File: src/rtl/fetch_pkg.sv
// fetch_pkg: shared constants and entry type for the fetch/decode queue
package fetch_pkg;
  localparam int XLEN = 32;
  localparam logic [XLEN-1:0] NOP_INSTR = 32'h00000013;
  localparam logic [XLEN-1:0] PC_INC = 32'd4;
  typedef struct packed {
    logic [XLEN-1:0] pc;
    logic [XLEN-1:0] instr;
    logic [XLEN-1:0] pc4;
  } fetch_entry_t;
endpackage

File: src/rtl/fetch_queue.sv
// fetch_queue: in-order {pc, instr, pc+4} buffer between fetch and decode with flush
module fetch_queue
  import fetch_pkg::*;
#(
  parameter int W = 32,
  parameter int DEPTH = 4
) (
  input  logic                     clk,
  input  logic                     rst,
  input  logic                     in_valid,
  input  logic [W-1:0]             in_pc,
  input  logic [W-1:0]             in_instr,
  output logic                     in_ready,
  output logic                     out_valid,
  output logic [W-1:0]             out_pc,
  output logic [W-1:0]             out_instr,
  output logic [W-1:0]             out_pc4,
  input  logic                     out_ready,
  input  logic                     flush,
  output logic [$clog2(DEPTH):0]   count
);
  localparam int PW = $clog2(DEPTH);
  localparam int CW = PW + 1;
  logic [PW-1:0] wr_ptr_q, wr_ptr_d, rd_ptr_q, rd_ptr_d;
  logic [CW-1:0] count_q, count_d;
  fetch_entry_t mem_q [DEPTH];
  fetch_entry_t mem_d [DEPTH];
  fetch_entry_t head;
  logic push, pop;
  assign in_ready = count_q != CW'(DEPTH);
  assign out_valid = count_q != '0;
  assign count = count_q;
  // next-state: flush wins over push/pop; pointers wrap naturally at DEPTH
  always_comb begin
    push = in_valid && in_ready;
    pop = out_valid && out_ready;
    wr_ptr_d = flush ? '0 : wr_ptr_q + PW'(push);
    rd_ptr_d = flush ? '0 : rd_ptr_q + PW'(pop);
    count_d = flush ? '0 : count_q + CW'(push) - CW'(pop);
    mem_d = mem_q;
    if (push && !flush)
      mem_d[wr_ptr_q] = '{pc: XLEN'(in_pc), instr: XLEN'(in_instr), pc4: XLEN'(in_pc + W'(PC_INC))};
  end
  // head presentation: empty queue shows pc 0 and a NOP
  always_comb begin
    head = mem_q[rd_ptr_q];
    out_pc = out_valid ? W'(head.pc) : '0;
    out_pc4 = out_valid ? W'(head.pc4) : '0;
    out_instr = out_valid ? W'(head.instr) : W'(NOP_INSTR);
  end
  // pointer and occupancy state with asynchronous active-low reset
  always_ff @(posedge clk or negedge rst) begin
    if (!rst) begin
      wr_ptr_q <= '0;
      rd_ptr_q <= '0;
      count_q <= '0;
    end else begin
      wr_ptr_q <= wr_ptr_d;
      rd_ptr_q <= rd_ptr_d;
      count_q <= count_d;
    end
  end
  // entry storage needs no reset; only slots below count are ever shown
  always_ff @(posedge clk) mem_q <= mem_d;
endmodule

File: config.mk
export PLATFORM = asap7
export DESIGN_NAME = fetch_queue
export DESIGN_NICKNAME = d
export VERILOG_FILES = /design/src/rtl/fetch_pkg.sv /design/src/rtl/fetch_queue.sv
export SDC_FILE = /design/constraint.sdc
export NUM_CORES = 1
export LEC_CHECK = 0
export ABC_AREA = 1
export BUFFER_PORTS_ARGS = -buffer_cell BUFx4_ASAP7_75t_R
export CORE_ASPECT_RATIO = 0.75
export CORE_MARGIN = 1.2
export CORE_UTILIZATION = 35
export CORNER = BC
export CTS_CLUSTER_DIAMETER = 50
export CTS_CLUSTER_SIZE = 24
export DETAILED_ROUTE_END_ITERATION = 7
export MAX_ROUTING_LAYER = M5
export PLACE_DENSITY = 0.55
export SKIP_LAST_GASP = 1
export SYNTH_ARGS = -nofsm -noshare
export SYNTH_HDL_FRONTEND = slang
export SYNTH_SLANG_ARGS = --single-unit
File: constraint.sdc
# times in ps, capacitances in fF
create_clock -name clk -period 250 [get_ports clk]
set_clock_uncertainty 20 [all_clocks]
set_input_delay 37.5 -clock clk [delete_from_list [all_inputs] [get_ports clk]]
set_output_delay 37.5 -clock clk [all_outputs]
set_load 5 [all_outputs]
File: asap7_excerpts/config.mk
# Some lines of asap7/config.mk
# The design's config.mk overrides what is set with ?=.
export DONT_USE_CELLS          = *x1p*_ASAP7* *xp*_ASAP7*
export DONT_USE_CELLS          += SDF* ICG*
export PLACE_DENSITY ?= 0.60
export MIN_ROUTING_LAYER       ?= M2
export MIN_CLK_ROUTING_LAYER   ?= M4
export MAX_ROUTING_LAYER       ?= M7
File: asap7_excerpts/tech.lef
# Some lines of asap7/lef/asap7_tech_1x_201209.lef
LAYER M2
  TYPE ROUTING ;
  DIRECTION HORIZONTAL ;
  WIDTH 0.018 ;
  PITCH 0.045 0.036 ;
END M2
LAYER M3
  TYPE ROUTING ;
  DIRECTION VERTICAL ;
  PITCH 0.036 ;
  WIDTH 0.018 ;
END M3
LAYER M4
  TYPE ROUTING ;
  DIRECTION HORIZONTAL ;
  PITCH 0.048 ;
  WIDTH 0.024 ;
END M4
LAYER M5
  TYPE ROUTING ;
  DIRECTION VERTICAL ;
  PITCH 0.048 ;
  WIDTH 0.024 ;
END M5
LAYER M6
  TYPE ROUTING ;
  DIRECTION HORIZONTAL ;
  PITCH 0.064 ;
  WIDTH 0.032 ;
END M6
LAYER M7
  TYPE ROUTING ;
  DIRECTION VERTICAL ;
  PITCH 0.064 ;
  WIDTH 0.032 ;
  TYPE ROUTING ;
  DIRECTION VERTICAL ;
END M7
# Some lines of asap7/lef/asap7sc7p5t_28_R_1x_220121a.lef
SITE asap7sc7p5t
  CLASS CORE ;
  SIZE 0.054 BY 0.270 ;
END asap7sc7p5t
File: asap7_excerpts/setRC.tcl
# Some lines of asap7/setRC.tcl
# kohm/um and fF/um, for estimates until the routed wires are extracted.
set_layer_rc -layer M2 -resistance 4.62311E-02 -capacitance 1.84542E-01
set_layer_rc -layer M3 -resistance 3.63251E-02 -capacitance 1.53955E-01
set_layer_rc -layer M4 -resistance 2.03083E-02 -capacitance 1.89434E-01
set_layer_rc -layer M5 -resistance 1.93005E-02 -capacitance 1.71593E-01
set_layer_rc -layer M6 -resistance 1.18619E-02 -capacitance 1.76146E-01
set_layer_rc -layer M7 -resistance 1.25311E-02 -capacitance 1.47030E-01
set_wire_rc -signal -resistance 3.23151E-02 -capacitance 1.73323E-01
set_wire_rc -clock -resistance 5.13971E-02 -capacitance 1.44549E-01
File: asap7_excerpts/cells.lib
/* An excerpt, not the whole library; the values are those that the flow read. Cells: for some kinds
   of gate, the type with the most instances after synthesis of run 1. It also covers part of the
   worst setup path after layout of run 1. Delay tables are given for some arcs of that path, cut to
   the rows and columns near its slews and loads. Of an arc's conditions, only those that set its
   delay on the path are kept. Units and nominal conditions, the same in each file, are given once.
   Other cells, attributes and tables are omitted. */
/* asap7/lib/NLDM/asap7sc7p5t_AO_RVT_FF_nldm_211120.lib.gz */
library (asap7sc7p5t_AO_RVT_FF_nldm_211120) {
  delay_model : table_lookup;
  capacitive_load_unit (1,ff);
  leakage_power_unit : "1pW";
  time_unit : "1ps";
  voltage_unit : "1V";
  input_threshold_pct_fall : 50;
  input_threshold_pct_rise : 50;
  nom_temperature : 0;
  nom_voltage : 0.77;
  output_threshold_pct_fall : 50;
  output_threshold_pct_rise : 50;
  slew_lower_threshold_pct_fall : 10;
  slew_lower_threshold_pct_rise : 10;
  slew_upper_threshold_pct_fall : 90;
  slew_upper_threshold_pct_rise : 90;
  operating_conditions (PVT_0P77V_0C) {
    process : 1;
    temperature : 0;
    voltage : 0.77;
  }
  lu_table_template (delay_template_7x7_x1) {
    variable_1 : input_net_transition;
    variable_2 : total_output_net_capacitance;
  }
  cell (AO21x1_ASAP7_75t_R) {
    area : 0.08748;
    leakage_power () {
      value : 82.0151;
    }
    pin (Y) {
      direction : output;
      function : "(A1 * A2) + (B)";
      max_capacitance : 46.08;
      timing () {
        related_pin : "A2";
        timing_sense : positive_unate;
        timing_type : combinational;
        cell_fall (delay_template_7x7_x1) {
          index_1 ("5, 10, 20");
          index_2 ("0.72, 1.44, 2.88");
          values ( \
            "13.5205, 15.6911, 19.4653", \
            "14.8948, 17.0571, 20.8193", \
            "17.4909, 19.6835, 23.4778" \
          );
        }
      }
      timing () {
        related_pin : "B";
        timing_sense : positive_unate;
        timing_type : combinational;
        when : "(!A1 * A2)";
        cell_fall (delay_template_7x7_x1) {
          index_1 ("5, 10");
          index_2 ("0.72, 1.44");
          values ( \
            "14.9859, 17.1689", \
            "16.1007, 18.2854" \
          );
        }
      }
    }
    pin (A1) {
      direction : input;
      capacitance : 0.620008;
      rise_capacitance : 0.620008;
      fall_capacitance : 0.611597;
    }
    pin (A2) {
      direction : input;
      capacitance : 0.634173;
      rise_capacitance : 0.634173;
      fall_capacitance : 0.634001;
    }
    pin (B) {
      direction : input;
      capacitance : 0.634463;
      rise_capacitance : 0.626818;
      fall_capacitance : 0.634463;
    }
  }
  cell (AOI21x1_ASAP7_75t_R) {
    area : 0.11664;
    pin (Y) {
      direction : output;
      function : "(!A1 * !B) + (!A2 * !B)";
      max_capacitance : 23.04;
      timing () {
        related_pin : "A1";
        timing_sense : negative_unate;
        timing_type : combinational;
        cell_rise (delay_template_7x7_x1) {
          index_1 ("10, 20");
          index_2 ("0.72, 1.44, 2.88");
          values ( \
            "8.06032, 10.0689, 13.8955", \
            "9.52115, 11.8893, 16.1288" \
          );
        }
      }
    }
    pin (A1) {
      direction : input;
      capacitance : 1.23979;
      rise_capacitance : 1.22328;
      fall_capacitance : 1.23979;
    }
    pin (A2) {
      direction : input;
      capacitance : 1.08977;
      rise_capacitance : 1.08884;
      fall_capacitance : 1.08977;
    }
    pin (B) {
      direction : input;
      capacitance : 1.24162;
      rise_capacitance : 1.24162;
      fall_capacitance : 1.23913;
    }
  }
}
/* asap7/lib/NLDM/asap7sc7p5t_INVBUF_RVT_FF_nldm_220122.lib.gz */
library (asap7sc7p5t_INVBUF_RVT_FF_nldm_211120) {
  lu_table_template (delay_template_7x7_x1) {
    variable_1 : input_net_transition;
    variable_2 : total_output_net_capacitance;
  }
  cell (BUFx12f_ASAP7_75t_R) {
    area : 0.26244;
    pin (Y) {
      direction : output;
      function : "A";
      max_capacitance : 368.64;
      timing () {
        related_pin : "A";
        timing_sense : positive_unate;
        timing_type : combinational;
        cell_fall (delay_template_7x7_x1) {
          index_1 ("10, 20");
          index_2 ("5.76, 11.52");
          values ( \
            "13.8548, 15.603", \
            "16.8647, 18.6264" \
          );
        }
      }
    }
    pin (A) {
      direction : input;
      capacitance : 2.60175;
      rise_capacitance : 2.60175;
      fall_capacitance : 2.59691;
    }
  }
  cell (BUFx2_ASAP7_75t_R) {
    area : 0.0729;
    leakage_power () {
      value : 86.9786;
    }
    pin (Y) {
      direction : output;
      function : "A";
      max_capacitance : 92.16;
    }
    pin (A) {
      direction : input;
      capacitance : 0.577042;
      rise_capacitance : 0.577042;
      fall_capacitance : 0.576706;
    }
  }
  cell (BUFx3_ASAP7_75t_R) {
    area : 0.08748;
    pin (Y) {
      direction : output;
      function : "A";
      max_capacitance : 92.16;
      timing () {
        related_pin : "A";
        timing_sense : positive_unate;
        timing_type : combinational;
        cell_fall (delay_template_7x7_x1) {
          index_1 ("20, 40");
          index_2 ("2.88, 5.76, 11.52");
          values ( \
            "18.4813, 21.196, 26.0084", \
            "23.1935, 26.0286, 30.9357" \
          );
        }
      }
    }
    pin (A) {
      direction : input;
      capacitance : 0.693513;
      rise_capacitance : 0.693366;
      fall_capacitance : 0.693513;
    }
  }
  cell (BUFx4_ASAP7_75t_R) {
    area : 0.10206;
    pin (Y) {
      direction : output;
      function : "A";
      max_capacitance : 184.32;
      timing () {
        related_pin : "A";
        timing_sense : positive_unate;
        timing_type : combinational;
        cell_rise (delay_template_7x7_x1) {
          index_1 ("5, 10, 20");
          index_2 ("2.88, 5.76, 11.52");
          values ( \
            "17.9418, 20.6091, 25.1072", \
            "19.4929, 22.2241, 26.7628", \
            "22.6094, 25.2545, 29.7397" \
          );
        }
      }
    }
    pin (A) {
      direction : input;
      capacitance : 0.581966;
      rise_capacitance : 0.581966;
      fall_capacitance : 0.581489;
    }
  }
}
/* asap7/lib/NLDM/asap7sc7p5t_SIMPLE_RVT_FF_nldm_211120.lib.gz */
library (asap7sc7p5t_SIMPLE_RVT_FF_nldm_250407) {
  cell (AND2x2_ASAP7_75t_R) {
    area : 0.08748;
    cell_leakage_power : 91.3895;
    leakage_power () {
      value : 91.3895;
    }
    pin (Y) {
      direction : output;
      function : "(A * B)";
      max_capacitance : 92.16;
    }
    pin (A) {
      direction : input;
      capacitance : 0.565527;
      rise_capacitance : 0.565527;
      fall_capacitance : 0.554236;
    }
    pin (B) {
      direction : input;
      capacitance : 0.577011;
      rise_capacitance : 0.576139;
      fall_capacitance : 0.577011;
    }
  }
  cell (NOR2x1_ASAP7_75t_R) {
    area : 0.08748;
    cell_leakage_power : 45.8729;
    leakage_power () {
      value : 45.8729;
    }
    pin (Y) {
      direction : output;
      function : "(!A * !B)";
      max_capacitance : 46.08;
    }
    pin (A) {
      direction : input;
      capacitance : 1.08944;
      rise_capacitance : 1.05275;
      fall_capacitance : 1.08944;
    }
    pin (B) {
      direction : input;
      capacitance : 1.10419;
      rise_capacitance : 1.10419;
      fall_capacitance : 1.10223;
    }
  }
}
/* asap7/lib/NLDM/asap7sc7p5t_SEQ_RVT_FF_nldm_220123.lib */
library (asap7sc7p5t_SEQ_RVT_FF_nldm_220123) {
  lu_table_template (delay_template_7x7) {
    variable_1 : input_net_transition;
    variable_2 : total_output_net_capacitance;
  }
  cell (DFFASRHQNx1_ASAP7_75t_R) {
    area : 0.37908;
    pin (QN) {
      direction : output;
      function : "IQN";
      max_capacitance : 46.08;
      timing () {
        related_pin : "CLK";
        timing_sense : non_unate;
        timing_type : rising_edge;
        cell_fall (delay_template_7x7) {
          index_1 ("10, 20, 40");
          index_2 ("1.44, 2.88");
          values ( \
            "41.9779, 48.2945", \
            "44.7739, 51.0991", \
            "48.9207, 55.2367" \
          );
        }
      }
    }
    pin (CLK) {
      direction : input;
      capacitance : 0.503152;
      rise_capacitance : 0.503152;
      fall_capacitance : 0.502958;
    }
    pin (D) {
      direction : input;
      capacitance : 0.623429;
      rise_capacitance : 0.623429;
      fall_capacitance : 0.620511;
    }
    pin (RESETN) {
      direction : input;
      capacitance : 0.802909;
      rise_capacitance : 0.802909;
      fall_capacitance : 0.800303;
    }
    pin (SETN) {
      direction : input;
      capacitance : 1.16446;
      rise_capacitance : 1.16211;
      fall_capacitance : 1.16446;
    }
    ff (IQN,IQNN) {
      clear : "!SETN";
      clocked_on : "CLK";
      next_state : "!D";
      preset : "!RESETN";
    }
  }
  cell (DFFHQNx1_ASAP7_75t_R) {
    area : 0.2916;
    leakage_power () {
      value : 150.698;
    }
    pin (QN) {
      direction : output;
      function : "IQN";
      max_capacitance : 46.08;
    }
    pin (CLK) {
      direction : input;
      capacitance : 0.52201;
      rise_capacitance : 0.517449;
      fall_capacitance : 0.52201;
    }
    pin (D) {
      direction : input;
      capacitance : 0.62135;
      rise_capacitance : 0.62135;
      fall_capacitance : 0.619256;
    }
    ff (IQN,IQNN) {
      clocked_on : "CLK";
      next_state : "!D";
    }
  }
}
Use of the excerpt's cells after synthesis of run 1

Cells by type:

| library cell                  | count | area of all instances (um^2) |
|---|---|---|
| AO21x1                        | 693   | 60.624 |
| DFFHQNx1                      | 376   | 109.642 |
| NOR2x1                        | 267   | 23.357 |
| AOI21x1                       | 148   | 17.263 |
| BUFx2                         | 121   | 8.821 |
| AND2x2                        | 68    | 5.949 |
| BUFx3                         | 34    | 2.974 |
| DFFASRHQNx1                   | 7     | 2.654 |
| BUFx12f                       | 4     | 1.050 |
| types not in the excerpt (24) | 225   | 23.211 |
| all cells                     | 1,943 | 255.544 |

Worst setup path after layout of run 1, arc by arc

With extracted wires. A load is pins plus wire; the timer also models wire resistance, so a delay can differ from the table's value at that load.

Path kind: reg2out
Clock arrival at the launching flip-flop: 66.3 ps

Arcs:

| library cell | pins    | edge in and out | input wire delay (ps) | input transition (ps) | output load (fF) | arc delay (ps) |
|---|---|---|---|---|---|---|
| DFFASRHQNx1  | CLK->QN | rise->fall      | 0.0                   | 14.5                  | 1.74             | 44.4 |
| BUFx3        | A->Y    | fall->fall      | 0.2                   | 21.1                  | 7.17             | 21.7 |
| BUFx12f      | A->Y    | fall->fall      | 1.0                   | 17.1                  | 9.55             | 15.4 |
| BUFx3        | A->Y    | fall->fall      | 5.6                   | 20.2                  | 3.51             | 18.8 |
| BUFx12f      | A->Y    | fall->fall      | 0.9                   | 10.4                  | 4.77             | 13.6 |
| AO21x1       | A2->Y   | fall->fall      | 0.6                   | 6.2                   | 0.92             | 14.4 |
| AO21x1       | B->Y    | fall->fall      | 0.1                   | 8.7                   | 1.38             | 17.7 |
| AOI21x1      | A1->Y   | fall->rise      | 0.1                   | 10.6                  | 1.68             | 10.7 |
| BUFx4        | A->Y    | rise->rise      | 0.4                   | 19.4                  | 5.17             | 24.3 |

Arrival time: 256.8 ps
Required time: 192.5 ps
Setup slack: -64.3 ps

==> impl_metrics.yaml, run 1 <==
outcome:
  status: "finished, violations left"
  failed_checks: "setup timing"
global_route:
  grt_pass1_wl_um: 10000
  track_usage: 0.118
  grt_max_degree: 46
  grt_pass1_vias: 17300
  grt_remaining_overflow: 0
die:
  initial_core_util: 0.353
  die_x_um: 33.6
  die_h_um: 25.8
  ios: 170
  rows: 86
  fp.dieArea_um2: 867
  coreArea_um2: 723
synth:
  syn_area_um2: 256
  synthAdderAreaFrac: 0.000799
  synth_cells: 1943
  synth_simple_gate_area_frac: 0.145
  synth-seq-cells: 383
  synth_comb_area_leader: "compound AO/OA/AOI/OAI gates"
  ys_types: 33
  synth_compound_area_frac: 0.330
  ys_warn_count: 1
  avgSynthCellArea_um2: 0.132
  seq_area_frac_synth: 0.439
  yosys.area_share.xor_xnor: 0.0169
sta:
  setup-violations-final: 120
  rsz0062_at_grt: "true"
  finalHoldViolations: 0
  tightest_slew_ps: 88.5
  relSlewSlack: 0.724
  fin_ws_ps: -64.3
  min_period_over_period: 1.26
  fmax_mhz: 3180
  fin_crit_ps: 314
  drv_slew: 0
  setup_tns_ps: -5539
clock_tree:
  htreeDepth: 1
  path_clk_slew_ps: 16
  cts_tree: "done"
  clkLatencyLatePin_ps: 66
  clockBufferDepth: 3
  cts-buffers-inserted: 19
  cts_num_sinks: 383
  cts_root_buf: "BUFx8"
drt:
  dr.first_iter.drc_count: 327
  drt-wirelength-per-cell_um: 2.68
  avgViaCountPerCell: 7.46
  wirelength_um: 6810
  drcViolationCount: 0
  vias: 18900
  drt-pass1-iter-count: 4
  drt.antenna.violating_nets: 0
setup_path:
  rr_endpoint: "mem_q[133]"
  cp_slowest_stage_delay_ps: 44
  rr_worst_depth: 8
  critPathArrivalTime_ps: 257
  worst-r2r-setup-slack_ps: -7
  worstSetupStartpointType: "flip-flop"
  critical_path_class: "reg2out"
  r2r_start: "count[1]"
  crit_fanout: 6
  endpoint_kind: "primary output"
  cp_slowest_cell: "DFFASRHQNx1"
  crit_required_ps: 193
  critical_path.cell_chain: "BUFx3 -> BUFx12f -> BUFx3 -> BUFx12f -> AO21x1 -> AO21x1 -> AOI21x1 -> BUFx4"
layout:
  final_util: 0.424
  syn2layout_area_growth_pct: 20.1
  finalNetCount: 2389
  layout-drive-gt1-share: 0.291
  n_antenna_cell: 0
  finalNonFillerCells: 2536
  final_area_um2: 307
power:
  max-vdd-ir-drop_uv: 11200
  leakage_nw: 192
  p_total_mw: 13.6
  powerDensity_mw_per_mm2: 44300
min_path:
  worstHoldPathCells: 5
  worstHoldStart: "in_instr[29]"
  hold_end: "mem_q[157]"
  hp-class: "in2reg"
place:
  port_buffers: 169
  placed_area_um2: 277
  dp_hpwl_um: 4290
  dp.cells: 2265
  place_congestion: 0.610
run:
  max_cap_viol_count: 0
final cells by class:
class | instances | area (um^2)
clock buffer | 22 | 5.88
multi-input combinational | 1339 | 126
sequential | 383 | 112
tie | 7 | 0.306
timing repair buffer | 524 | 53.5
inverter | 44 | 2.11
fill | 3493 | 417
tap | 216 | 6.30
timing repair inverter | 1 | 0.0729
sequential cells by signal, indices dropped and copies added (netlist names):
signal	count
count	3
wr_ptr_q	2
mem_q	376
rd_ptr_q	2
per-stage QoR:
step                setup slack (ps)  hold WS (ps)
floorplan                      -10.4         0.597
global placement                3.88          15.8
detailed placement             0.333          15.7
CTS                            -60.1        0.0810
global route                   -72.5          1.97
finish                         -64.3          6.10
metal layers:
metal / up-vias / global-route usage / routed length (um)
M7: - / - / 0
M4: 146 / 0.0213 / 522
M6: 0 / - / 0
M5: 0 / 0.0134 / 168
M3: 889 / 0.172 / 3020
M1: 7296 / - / -
M2: 10600 / 0.235 / 3090
worst max-delay path by stage:
stage,from,end
after floorplan,count[1],count[2]
after global placement,rd_ptr_q[0],out_pc[30]
after detailed placement,rd_ptr_q[0],out_instr[11]
after CTS,rd_ptr_q[0],out_pc[30]
after global routing,rd_ptr_q[0],out_instr[25]
final,rd_ptr_q[0],out_pc[7]
repair_timing:
| item | CTS | global route |
|---|---|---|
| gates cloned | 12 | 9 |
| gates resized for setup | 104 | 45 |
| setup buffers | 7 | 8 |
| setup endpoints to repair | 97 | 212 |
| hold buffers | 212 | 2 |
| pin swaps | 23 | 8 |
| hold endpoints to repair | 353 | 2 |
power by group:
part	internal, mW	total, mW	leakage [nW]	switching, mW
combinational	3.61	7.03	130	3.42
clock	0.657	1.43	5.81	0.771
sequential	4.40	5.13	56.4	0.730
total	8.66	13.6	192	4.92
layout by cell type, fill, tap and decap left out, types with 4 or more instances in the layout:
master         n
AND2x2        64
AND2x4         4
AND3x1        36
AO21x1       693
AO21x2        10
AOI21x1      148
BUFx12f       20
BUFx16f       16
BUFx2        217
BUFx3         69
BUFx4        131
BUFx4f        15
BUFx6f        73
DFFASRHQNx1    7
DFFHQNx1     376
INVx1         37
INVx2          4
NAND2x1       24
NAND3x1        4
NOR2x1       267
OA21x2         7
OAI21x1       41
TIEHIx1        7
XNOR2x2        7
XOR2x2        20
worst max-delay path: cells and delay by family, from the launching register on:
kind            cells  cell delay [ps]
buf+inv             5               94
flops               1               44
compound gates      3               43
cells by family (layout without fill, tap and decap cells):
kind of cell,after synthesis,after routing
AO/OA/AOI/OAI,899,899
AND/OR/NAND/NOR,412,412
flip-flops,383,383
buffers and inverters,220,591
XOR/XNOR,27,27
adder cells (fa/ha/maj),1,1
other,1,7
Yosys cell counts:
library cell / number / area, um^2
AOI21x1: 148 / 17.3
DFFASRHQNx1: 7 / 2.65
DFFHQNx1: 376 / 110
BUFx4f: 3 / 0.350
NOR2x1: 267 / 23.4
OA21x2: 7 / 0.714
NOR3x2: 1 / 0.292
NAND2x1: 24 / 2.10
NAND3x1: 4 / 0.642
OR3x2: 1 / 0.102
INVx1: 40 / 1.75
AND4x1: 1 / 0.102
AO21x2: 10 / 1.02
AND2x2: 68 / 5.95
NAND2x2: 1 / 0.146
FAx1: 1 / 0.204
BUFx6f: 14 / 2.04
NOR3x1: 1 / 0.160
AO21x1: 693 / 60.6
BUFx12f: 4 / 1.05
TIEHIx1: 1 / 0.0437
INVx3: 1 / 0.0729
NOR2x2: 2 / 0.292
XNOR2x2: 7 / 1.12
BUFx3: 34 / 2.97
BUFx2: 121 / 8.82
INVx2: 3 / 0.175
AND3x1: 37 / 3.24
OR2x2: 3 / 0.262
OR4x1: 1 / 0.102
XOR2x2: 20 / 3.21
NAND3x2: 1 / 0.292
OAI21x1: 41 / 4.78
Power figures use the tool's default switching activity.
==> run 2, diff against run 1 <==
--- a/config.mk
+++ b/config.mk
@@ -15,7 +15,7 @@
 export CTS_CLUSTER_SIZE = 24
 export DETAILED_ROUTE_END_ITERATION = 7
 export MAX_ROUTING_LAYER = M5
-export PLACE_DENSITY = 0.55
+export PLACE_DENSITY = 0.6
 export SKIP_LAST_GASP = 1
 export SYNTH_ARGS = -nofsm -noshare
 export SYNTH_HDL_FRONTEND = slang
==> run 2 against run 1 <==
Compared with the run above:
- the run still ends with setup timing unresolved
- sequential share of layout area decreased by 2.1 points
- non-clock buffer count increased by 78
- hold slack got worse by 2.7 ps
- fmax grew 0.41%
- largest cell class unchanged
- highest routed layer unchanged
==> impl_metrics.yaml, run 2 (same netlist as run 1, synthesis figures left out) <==
outcome:
  status: "finished, violations left"
  failed_checks: "setup timing"
layout:
  finalNetCount: 2469
  finalNonFillerCells: 2615
  n_antenna_cell: 0
  regMostFlops: "mem_q"
  layout-drive-gt1-share: 0.334
  syn2layout_area_growth_pct: 27.5
  final_cell_mix: "AO21x1 (691), DFFHQNx1 (376), NOR2x1 (224)"
  largest_reg_flops: 376
  layout_commonest_cell: "AO21x1"
sta:
  min_period_over_period: 1.25
  setup_tns_ps: -5785
  fmax_mhz: 3190
  fin_ws_ps: -63.0
  relSlewSlack: 0.758
  tightest_slew_ps: 77.5
  fin_crit_ps: 313
  rsz0062_at_grt: "true"
  finalHoldViolations: 0
  drv_slew: 0
  setup-violations-final: 251
die:
  ios: 170
  rows: 86
  die_x_um: 33.6
  fp.dieArea_um2: 867
  coreArea_um2: 723
  initial_core_util: 0.353
  die_h_um: 25.8
clock_tree:
  clkLatencyLatePin_ps: 67
  cts_root_buf: "BUFx8"
  cts-buffers-inserted: 19
  clockBufferDepth: 3
  path_clk_slew_ps: 22
  cts_tree: "done"
  cts_num_sinks: 383
  htreeDepth: 1
power:
  switching_share: 0.361
  combPwrFrac: 0.534
  switchingPower_mw: 5.11
  intPower_mw: 9.07
  seq_power_share: 0.366
  powerDensity_mw_per_mm2: 43500
  max-vdd-ir-drop_uv: 10100
  clock_power_share: 0.100
  leakage_nw: 219
setup_path:
  crit_fanout: 13
  crit_required_ps: 193
  rr_worst_depth: 11
  worstSetupStartpointType: "flip-flop"
  worst-r2r-setup-slack_ps: -15
  rr_endpoint: "mem_q[251]"
  r2r_start: "count[1]"
  critical_path_class: "reg2out"
  critPathArrivalTime_ps: 256
  endpoint_kind: "primary output"
run:
  max_cap_viol_count: 0
drt:
  wirelength_um: 7270
  dr.first_iter.drc_count: 457
  drt-wirelength-per-cell_um: 2.78
  drt-pass1-iter-count: 4
  vias: 19900
  drt.antenna.violating_nets: 0
  avgViaCountPerCell: 7.61
  drcViolationCount: 0
place:
  dp.cells: 2276
  dp_hpwl_um: 4250
  place_congestion: 0.613
  port_buffers: 169
global_route:
  grt_pass1_wl_um: 9990
  track_usage: 0.117
  grt_pass1_vias: 17500
  grt_remaining_overflow: 0
  grt_max_degree: 39
min_path:
  hold_end: "mem_q[192]"
  worstHoldPathCells: 5
  worstHoldStart: "in_pc[0]"
  hp-class: "in2reg"
==> run 2: cell types whose count changed in the layout (fill, tap and decap cells not counted), sizes merged <==
cell and change:
BUF +77, AND2 +3, INV -1
==> run 2: worst max-delay path by stage <==
stage                   endpoint  cells after the start        start  slack, ps
floorplan               count[2]                      9     count[1]        -10
global placement    out_instr[7]                      6  rd_ptr_q[0]          2
detailed placement  out_instr[7]                      6  rd_ptr_q[0]        0.6
CTS                  out_pc4[13]                      8  rd_ptr_q[0]        -56
global route          out_pc4[1]                      8  rd_ptr_q[0]        -69
finish                 out_pc[0]                      7  rd_ptr_q[0]        -63
==> run 2: cell type report <==
cell class | instances | area, um^2
Fill cell | 3441 | 398
Multi-Input combinational cell | 1342 | 129
Sequential cell | 383 | 112
Timing Repair Buffer | 602 | 69.7
Tap cell | 216 | 6.30
Clock buffer | 21 | 5.80
Inverter | 44 | 2.17
Tie cell | 7 | 0.306
==> run 2: critical path: stages (launching register included) <==
cell and delay [ps]:
DFFASRHQNx1 44, BUFx3 21, BUFx10 20, BUFx12f 18, AO21x1 19, AO21x1 17, AOI21x1 15, BUFx6f 18
==> run 2: power groups by stage <==
stage / logic (mW) / clock network (mW) / registers (mW)
final: 7.57 / 1.42 / 5.19
after global routing: 7.86 / 1.50 / 5.25
after CTS: 7.21 / 1.44 / 5.14
after detailed placement: 6.40 / 0 / 5.23
after global placement: 6.37 / 0 / 5.22
after floorplan: 4.88 / 0 / 5.15
==> run 2: repair_timing <==
item	CTS	global route
gates resized for setup	208	202
hold endpoints to repair	359	1
hold buffers	217	1
pin swaps	11	29
gates cloned	15	37
setup buffers	19	40
endpoints found under the setup margin	97	225
==> run 2: stage by stage <==
stage                util  hold slack (ps)  setup WS [ps]  area [um^2]  power, mW
floorplan               -            0.597          -10.4          256       10.0
global placement    0.383             15.3           2.18          277       11.6
detailed placement  0.383             15.8          0.646          277       11.6
CTS                 0.428            0.642          -56.2          309       13.8
global route        0.451            0.647          -69.1          326       14.6
finish              0.451             3.44          -63.0          326       14.2
==> run 2: per-layer routing <==
| metal | track usage | up-vias | routed length, um |
|---|---|---|---|
| M4 | 0.0181 | 150 | 706 |
| M1 | - | 7458 | - |
| M2 | 0.237 | 11100 | 3120 |
| M5 | 0.0132 | 0 | 165 |
| M3 | 0.171 | 1195 | 3280 |
| M7 | - | - | 0 |
| M6 | - | 0 | 0 |
